## src/rtl/ball_sprite.sv

```systemverilog
// Per-ball pixel renderer: circular hit test against a frame-latched position,
// plus the visible / flashing / hidden lifecycle after the ball is pocketed.
module ball_sprite #(
  parameter int         BALL_SIZE    = 32,
  parameter logic [7:0] BALL_COLOR   = 8'hFF,
  parameter logic [7:0] EDGE_COLOR   = 8'h92,
  parameter int         FLASH_FRAMES = 16,
  parameter int         FLASH_PERIOD = 4
) (
  input  logic        clk,
  input  logic        resetN,
  input  logic [10:0] pixelX,
  input  logic [10:0] pixelY,
  input  logic [10:0] topLeftX,
  input  logic [10:0] topLeftY,
  input  logic        startOfFrame,
  input  logic        sunk,
  input  logic        respawn,
  output logic        drawingRequest,
  output logic [7:0]  RGBout,
  output logic        visible,
  output logic        sunkDone
);

  localparam int                 PERIOD_BIT = $clog2(FLASH_PERIOD);
  localparam logic signed [11:0] SIZE_S     = 12'(BALL_SIZE);
  localparam logic signed [31:0] U_OFFSET   = 32'(BALL_SIZE - 1);
  localparam logic signed [31:0] R_OUTER    = 32'(BALL_SIZE * BALL_SIZE);
  localparam logic signed [31:0] R_INNER    = 32'((BALL_SIZE - 4) * (BALL_SIZE - 4));
  localparam logic [7:0]         LAST_FRAME = 8'(FLASH_FRAMES - 1);

  typedef enum logic [1:0] {
    ST_VISIBLE  = 2'd0,
    ST_FLASHING = 2'd1,
    ST_HIDDEN   = 2'd2
  } state_t;

  state_t      state_r;
  logic [7:0]  frame_cnt_r;
  logic [10:0] lat_x_r;
  logic [10:0] lat_y_r;

  logic signed [11:0] ox_s;
  logic signed [11:0] oy_s;
  logic signed [31:0] u_s;
  logic signed [31:0] v_s;
  logic signed [31:0] d_s;
  logic               in_box_s;
  logic               in_circle_s;
  logic               edge_hit_s;
  logic               draw_en_s;
  logic               draw_s;

  // Circle hit test; u and v are doubled offsets from the box centre so they stay integral.
  always_comb begin
    ox_s        = signed'({1'b0, pixelX}) - signed'({1'b0, lat_x_r});
    oy_s        = signed'({1'b0, pixelY}) - signed'({1'b0, lat_y_r});
    u_s         = 32'(ox_s) * 32'sd2 - U_OFFSET;
    v_s         = 32'(oy_s) * 32'sd2 - U_OFFSET;
    d_s         = u_s * u_s + v_s * v_s;
    in_box_s    = (ox_s >= 12'sd0) && (ox_s < SIZE_S) &&
                  (oy_s >= 12'sd0) && (oy_s < SIZE_S);
    in_circle_s = in_box_s && (d_s <= R_OUTER);
    edge_hit_s  = in_circle_s && (d_s > R_INNER);
  end

  // Draw enable from lifecycle state; flashing blinks on odd FLASH_PERIOD phases.
  always_comb begin
    case (state_r)
      ST_VISIBLE:  draw_en_s = 1'b1;
      ST_FLASHING: draw_en_s = frame_cnt_r[PERIOD_BIT];
      ST_HIDDEN:   draw_en_s = 1'b0;
      default:     draw_en_s = 1'b0;
    endcase
    draw_s = in_circle_s && draw_en_s;
  end

  // Registered pixel outputs, one cycle behind the raster coordinates.
  always_ff @(posedge clk or negedge resetN) begin
    if (!resetN) begin
      drawingRequest <= 1'b0;
      RGBout         <= 8'h00;
    end else begin
      drawingRequest <= draw_s;
      if (draw_s) begin
        RGBout <= edge_hit_s ? EDGE_COLOR : BALL_COLOR;
      end else begin
        RGBout <= 8'h00;
      end
    end
  end

  // Position latch and lifecycle FSM; respawn overrides everything else.
  always_ff @(posedge clk or negedge resetN) begin
    if (!resetN) begin
      state_r     <= ST_VISIBLE;
      frame_cnt_r <= 8'd0;
      lat_x_r     <= 11'd0;
      lat_y_r     <= 11'd0;
      visible     <= 1'b1;
      sunkDone    <= 1'b0;
    end else begin
      sunkDone <= 1'b0;
      if (startOfFrame) begin
        lat_x_r <= topLeftX;
        lat_y_r <= topLeftY;
      end
      if (respawn) begin
        state_r     <= ST_VISIBLE;
        frame_cnt_r <= 8'd0;
        visible     <= 1'b1;
      end else begin
        case (state_r)
          ST_VISIBLE: begin
            if (sunk) begin
              state_r     <= ST_FLASHING;
              frame_cnt_r <= 8'd0;
            end
            visible <= 1'b1;
          end
          ST_FLASHING: begin
            if (startOfFrame) begin
              if (frame_cnt_r == LAST_FRAME) begin
                state_r  <= ST_HIDDEN;
                visible  <= 1'b0;
                sunkDone <= 1'b1;
              end else begin
                frame_cnt_r <= frame_cnt_r + 8'd1;
              end
            end
          end
          ST_HIDDEN: begin
            visible <= 1'b0;
          end
          default: begin
            state_r     <= ST_VISIBLE;
            frame_cnt_r <= 8'd0;
            visible     <= 1'b1;
          end
        endcase
      end
    end
  end

endmodule
```

## config.mk

```make
export PLATFORM = ihp-sg13g2
export DESIGN_NAME = ball_sprite
export DESIGN_NICKNAME = d
export VERILOG_FILES = /design/src/rtl/ball_sprite.sv
export SDC_FILE = /design/constraint.sdc
export NUM_CORES = 1
export LEC_CHECK = 0
export BUFFER_PORTS_ARGS = -buffer_cell sg13g2_buf_2
export CORE_MARGIN = 18
export CORE_UTILIZATION = 45
export CTS_CLUSTER_SIZE = 5
export DETAILED_ROUTE_END_ITERATION = 8
export PLACE_DENSITY = 0.62
export SKIP_LAST_GASP = 1
export SYNTH_ARGS = -nofsm -noshare
export SYNTH_HDL_FRONTEND = slang
export SYNTH_SLANG_ARGS = --single-unit
```

## constraint.sdc

```tcl
create_clock -name clk -period 6.45 [get_ports clk]
set_input_delay 0.9675 -clock clk [delete_from_list [all_inputs] [get_ports clk]]
set_output_delay 0.9675 -clock clk [all_outputs]
set_load 0.02 [all_outputs]
```

==> results.json, run 1 <==
{
  "die_w_microns": 381.3,
  "overflow": 0,
  "final_net_count": 6214,
  "grt_use_total_pct": 13.81,
  "min_from": "frame_cnt_r[7]",
  "cp-end-kind": "flip-flop",
  "drc_errors": 0,
  "ant_nets": 0,
  "finish.utilization_pct": 52.49,
  "die_y_microns": 381.3,
  "r2r-start": "lat_x_r[7]",
  "grt_pass1_vias": 36960,
  "syn_inst": 5116,
  "grt_pass1_wl_mm": 241.8,
  "grt_max_degree": 9,
  "worstSkewPairLatency_ns": 0.20,
  "worst_setup_path_start_kind": "primary input",
  "wl_mm": 160.5,
  "final_cell_mix": "buf_1, nand2_1, o21ai_1",
  "clock_sinks": 36,
  "finalCriticalPeriod_ns": 6.535,
  "maxCapViolations": 0,
  "dr.pass1.iters": 5,
  "dieArea_sq_um": 145400,
  "drv_slew": 0,
  "final_cell_area_sq_um": 62220,
  "crit_path_top_delay_cell": "a221oi_1",
  "numCtsBuffers": 9,
  "synth_fp_nets": 5165,
  "num_rows": 91,
  "root_buffer": "buf_16",
  "clkTransAtPathRegs_ns": 0.03,
  "fin_crit_sh_pct": 101.3,
  "synth-seq-cells": 36,
  "max_freq_mhz": 153.0,
  "slew_headroom_pct": 81.41,
  "dp_hpwl_mm": 136.5,
  "rsz0062_at_grt": "true",
  "crit_top_cell": "xnor2_1",
  "design.core.area_sq_um": 118500,
  "drt-initial-drc-count": 3691,
  "final.setup_skew_ns": 0.01581,
  "violations": "setup timing",
  "port_buffers": 59,
  "antenna_cells": 0,
  "crit_path_start": "pixelX[0]",
  "worstPathRequired_ns": 6.52,
  "synth.distinct_cells": 42,
  "vias": 40290,
  "critPathKind": "primary input to flip-flop",
  "busiest_layer": "Metal2",
  "pin_count": 60,
  "synthToLayoutAreaGrowth_pct": 15.95,
  "grtUsagemetal2_pct": 32.45,
  "htreeDepth": 3,
  "wl_per_cell_microns": 26.03,
  "metal3_usage_pct": 22.11,
  "clockBufferDepth": 2,
  "grtUsagemetal4_pct": 1.492,
  "worstHoldPathType": "flip-flop to flip-flop",
  "place_congestion": 0.6061,
  "drive_above_1_share_pct": 8.497,
  "nWellTaps": 0,
  "path_max_fanout": 8,
  "start_util_pct": 45.27,
  "syn_area_sq_um": 53660,
  "yosysWarnings": 1,
  "avgViaCountPerCell": 6.533,
  "slowest_delay_ns": 0.29,
  "cts_tree": "built",
  "cp.arrival_ns": 6.60,
  "drv_fanout": 0,
  "antenna_found_initial": 0,
  "tightest_slew_ns": 0.4662,
  "pre_cts_slack_ns": -0.2087,
  "post_dp_cell_area_sq_um": 60380,
  "setup_ws_ns": -0.08544,
  "status": "finished, violations left",
  "final_common_cell": "buf_1",
  "seq_area_frac_synth_pct": 3.287,
  "hold_viol": 0,
  "setup_viol": 2,
  "avgSynthCellArea_sq_um": 10.49
}
path summary, 6_finish.rpt:
path / endpoint / slack [ns] / cells after the start
worst min-delay path: frame_cnt_r[7] / 0.30 / 1
worst max register to register: RGBout[4] / 0.52 / 40
worst min register to register: frame_cnt_r[7] / 0.30 / 1
min in group asynchronous: lat_y_r[2] / 1.03 / 1
max in group asynchronous: lat_x_r[3] / 4.42 / 4
worst max-delay path: RGBout[4] / -0.09 / 43
critical path, delay by kind of cell:
family / cells / cell delay, ns
xor+xnor: 8 / 1.06
simple gates: 9 / 1.22
compound gates: 15 / 2.14
buf+inv: 11 / 1.25
timing repair:
action	CTS	global route
hold buffers	0	0
setup endpoints to repair	0	2
gates resized for setup	0	104
setup buffers	0	115
metal layers:
metal | share of wire (%) | vias to the layer above | wire length, microns
Metal5 | 1.1 | - | 1720
Metal4 | 11 | 142 | 17770
Metal3 | 43 | 2370 | 68780
Metal2 | 45 | 18080 | 72270
Metal1 | - | 19690 | -
flip-flops by register name (all words and copies together), names as in the netlist:
name,cells
sunkDone,1
state_r,2
RGBout,2
lat_x_r,11
visible,1
lat_y_r,11
frame_cnt_r,8
through the flow:
stage,setup TNS [ns],cells,hold WS (ns)
final,-0.1502,6167,0.2997
after global placement,-0.1260,6039,0.2936
after detailed placement,-0.4087,6039,0.2962
after global routing,-0.7226,6167,0.3203
after CTS,0,6052,0.2990
after floorplan,0,5116,0.2716
cell type report:
type,instances,area [sq um]
fillers,7542,56330
multi-input cells,4234,44650
repair buffers,1804,14940
flip-flops and latches,36,1764
inverters,80,437.3
clock buffers,9,408.2
clock inverters,4,21.77
synth_stat cells:
cell type,n,area (sq um)
and4_1,42,609.6
nand2b_2,2,29.03
or3_1,48,609.6
or2_1,63,571.5
nor2_2,10,108.9
nor2_1,470,3411
or3_2,1,14.52
nor4_2,15,326.6
nor3_2,8,130.6
nand3b_1,26,330.2
nand4_1,107,1165
nor2b_2,1,12.70
nor3_1,160,1452
a21oi_2,7,101.6
a21o_2,1,14.52
nand2_1,537,3897
a221oi_1,172,2497
and3_2,8,101.6
o21ai_1,508,4609
dfrbpq_1,36,1764
or4_1,30,435.5
nand3_1,210,1905
buf_4,90,1306
a21oi_1,402,3647
inv_2,1,7.258
mux4_1,1,38.10
buf_2,188,1706
and2_1,110,997.9
mux2_1,100,1814
a21o_1,133,1689
nand2_2,3,32.66
buf_16,2,90.72
nand2b_1,102,925.3
xnor2_1,502,7287
buf_1,450,3266
buf_8,36,849.1
nor4_1,79,860.0
nor2b_1,72,653.2
a22oi_1,104,1128
inv_1,79,430.0
and3_1,37,469.9
xor2_1,163,2366
kinds of logic after synthesis:
group | synth area share (%)
compound gates | 25.51
xor+xnor | 17.99
buf+inv | 14.27
flops | 3.287
mux | 3.452
simple gates | 35.50
Power of run 1 is left out: the tool's default activity adds up to more than one toggle a clock period on the data nets, which glitch-free logic cannot reach.
==> inputs of run 2 (changes only) <==
Settings changed: CTS_BUF_LIST from default to sg13g2_buf_2, REMOVE_ABC_BUFFERS from default to 1.
==> run 2 against run 1 <==
The run now ends clean. Hold slack improved by 0.014 ns. Clock skew up 0.031 ns. Core utilization down 0.057 points. Routed wire length about the same. Setup slack improved by 0.35 ns. Maximum frequency rose by 5.7%. Global-route usage barely moved. Register-to-register slack improved by 0.15 ns. Sequential cell count unchanged. Final area shrank 0.11%. Final cell count rose by 1.2%. Critical path type unchanged.
==> results.json, run 2 (same netlist as run 1, synthesis figures left out) <==
{
  "grt_use_total_pct": 13.84,
  "port_buffers": 59,
  "path_max_fanout": 8,
  "grt_pass1_wl_mm": 243.0,
  "dieArea_sq_um": 145400,
  "clock_sinks": 36,
  "max_freq_mhz": 161.8,
  "clockBufferDepth": 2,
  "root_buffer": "buf_2",
  "design.core.area_sq_um": 118500,
  "reg2reg_to": "RGBout[6]",
  "avgViaCountPerCell": 6.517,
  "ant_nets": 0,
  "wl_metal3_mm": 68.57,
  "critPathKind": "primary input to flip-flop",
  "status": "finished, final reports clean",
  "slowest_delay_ns": 0.22,
  "final_common_cell": "buf_1",
  "fin_crit_sh_pct": 95.85,
  "drc_errors": 0,
  "worstHoldPathType": "flip-flop to flip-flop",
  "clkTransAtPathRegs_ns": 0.12,
  "wl_mm": 160.6,
  "cp.arrival_ns": 6.46,
  "finalCriticalPeriod_ns": 6.182,
  "slew_headroom_pct": 79.86,
  "worstSkewPairLatency_ns": 0.39,
  "hold_viol": 0,
  "synthToLayoutAreaGrowth_pct": 15.82,
  "setup_viol": 0,
  "final_net_count": 6291,
  "numCtsBuffers": 9,
  "antenna_cells": 0,
  "ff2ff_path_depth": 41,
  "htreeDepth": 3,
  "die_w_microns": 381.3,
  "wl_per_cell_microns": 25.73,
  "grt_pass1_vias": 37240,
  "start_util_pct": 45.27,
  "tightest_slew_ns": 0.5049,
  "maxCapViolations": 0,
  "dr.pass1.iters": 5,
  "fin_cells": 6244,
  "dp_hpwl_mm": 136.6,
  "drive_above_1_share_pct": 8.504,
  "grt_max_degree": 9,
  "dr_wl_metal4_mm": 17.43,
  "setup_ws_ns": 0.2676,
  "crit_path_top_delay_cell": "a221oi_1",
  "pin_count": 60,
  "min_from": "frame_cnt_r[7]",
  "final.setup_skew_ns": 0.04709,
  "r2r-start": "lat_y_r[3]",
  "final_cell_mix": "buf_1, nand2_1, o21ai_1",
  "rrSetupSlack_ns": 0.67,
  "holdPathEnd": "frame_cnt_r[7]",
  "vias": 40690,
  "finish.utilization_pct": 52.43,
  "place_congestion": 0.6230,
  "cts_tree": "built",
  "overflow": 0,
  "nWellTaps": 0,
  "postCtsHoldBufs": 0,
  "min_path_cells": 1,
  "num_rows": 91,
  "die_y_microns": 381.3,
  "dp.cells": 6127,
  "worstPathRequired_ns": 6.73,
  "cp-end-kind": "flip-flop",
  "top_layer_used": "Metal5",
  "worst_setup_path_start_kind": "primary input",
  "drv_slew": 0,
  "drt-initial-drc-count": 3768,
  "metal2_length_mm": 72.68,
  "top_regs": "lat_x_r (11), lat_y_r (11), frame_cnt_r (8)",
  "pre_cts_slack_ns": -0.2030,
  "antenna_found_initial": 0,
  "drv_fanout": 0
}
-- run 2: routing by layer --
layer	up-vias	GRT usage, %
Metal5	-	0.2445
Metal3	2473	22.10
Metal1	19820	-
Metal2	18230	32.61
Metal4	171	1.466
-- run 2: cell type report --
cell class	count	area, sq um
Clock buffer	9	81.65
Sequential cell	36	1764
Fill cell	7516	56400
Clock inverter	4	21.77
Multi-Input combinational cell	4234	44490
Inverter	80	437.3
Timing Repair Buffer	1881	15360
-- run 2: worst max-delay path by stage --
stage | from | to | slack [ns] | cells after the start
after floorplan | pixelX[0] | RGBout[6] | -3.03 | 35
after CTS | pixelX[0] | RGBout[4] | 0.28 | 42
after detailed placement | pixelX[0] | RGBout[6] | -0.20 | 43
after global placement | pixelX[0] | RGBout[6] | -0.13 | 44
after global routing | pixelY[0] | RGBout[4] | -0.09 | 48
final | pixelX[0] | RGBout[6] | 0.27 | 44
-- run 2: what timing repair did --
item                       CTS  global route
setup endpoints to repair    0             2
gates resized for setup      0            69
setup buffers                0           105
-- run 2: critical path, delay by kind of cell --
family	cells	cell delay, ns
AND/OR/NAND/NOR	10	1.23
buffers and inverters	10	1.10
XOR/XNOR	8	1.22
AO/OA/AOI/OAI	16	1.95
-- run 2: metrics by stage --
stage,setup TNS (ns),hold WS (ns),cell area (sq um)
6_report,0,0.3139,62150
5_1_grt,-0.1635,0.3360,62150
4_1_cts,0,0.3146,61070
3_5_place_dp,-0.4032,0.2923,60970
3_3_place_gp,-0.2682,0.2857,60970
2_1_floorplan,-6.060,0.2716,46450
Power of run 2 is left out for the same reason.
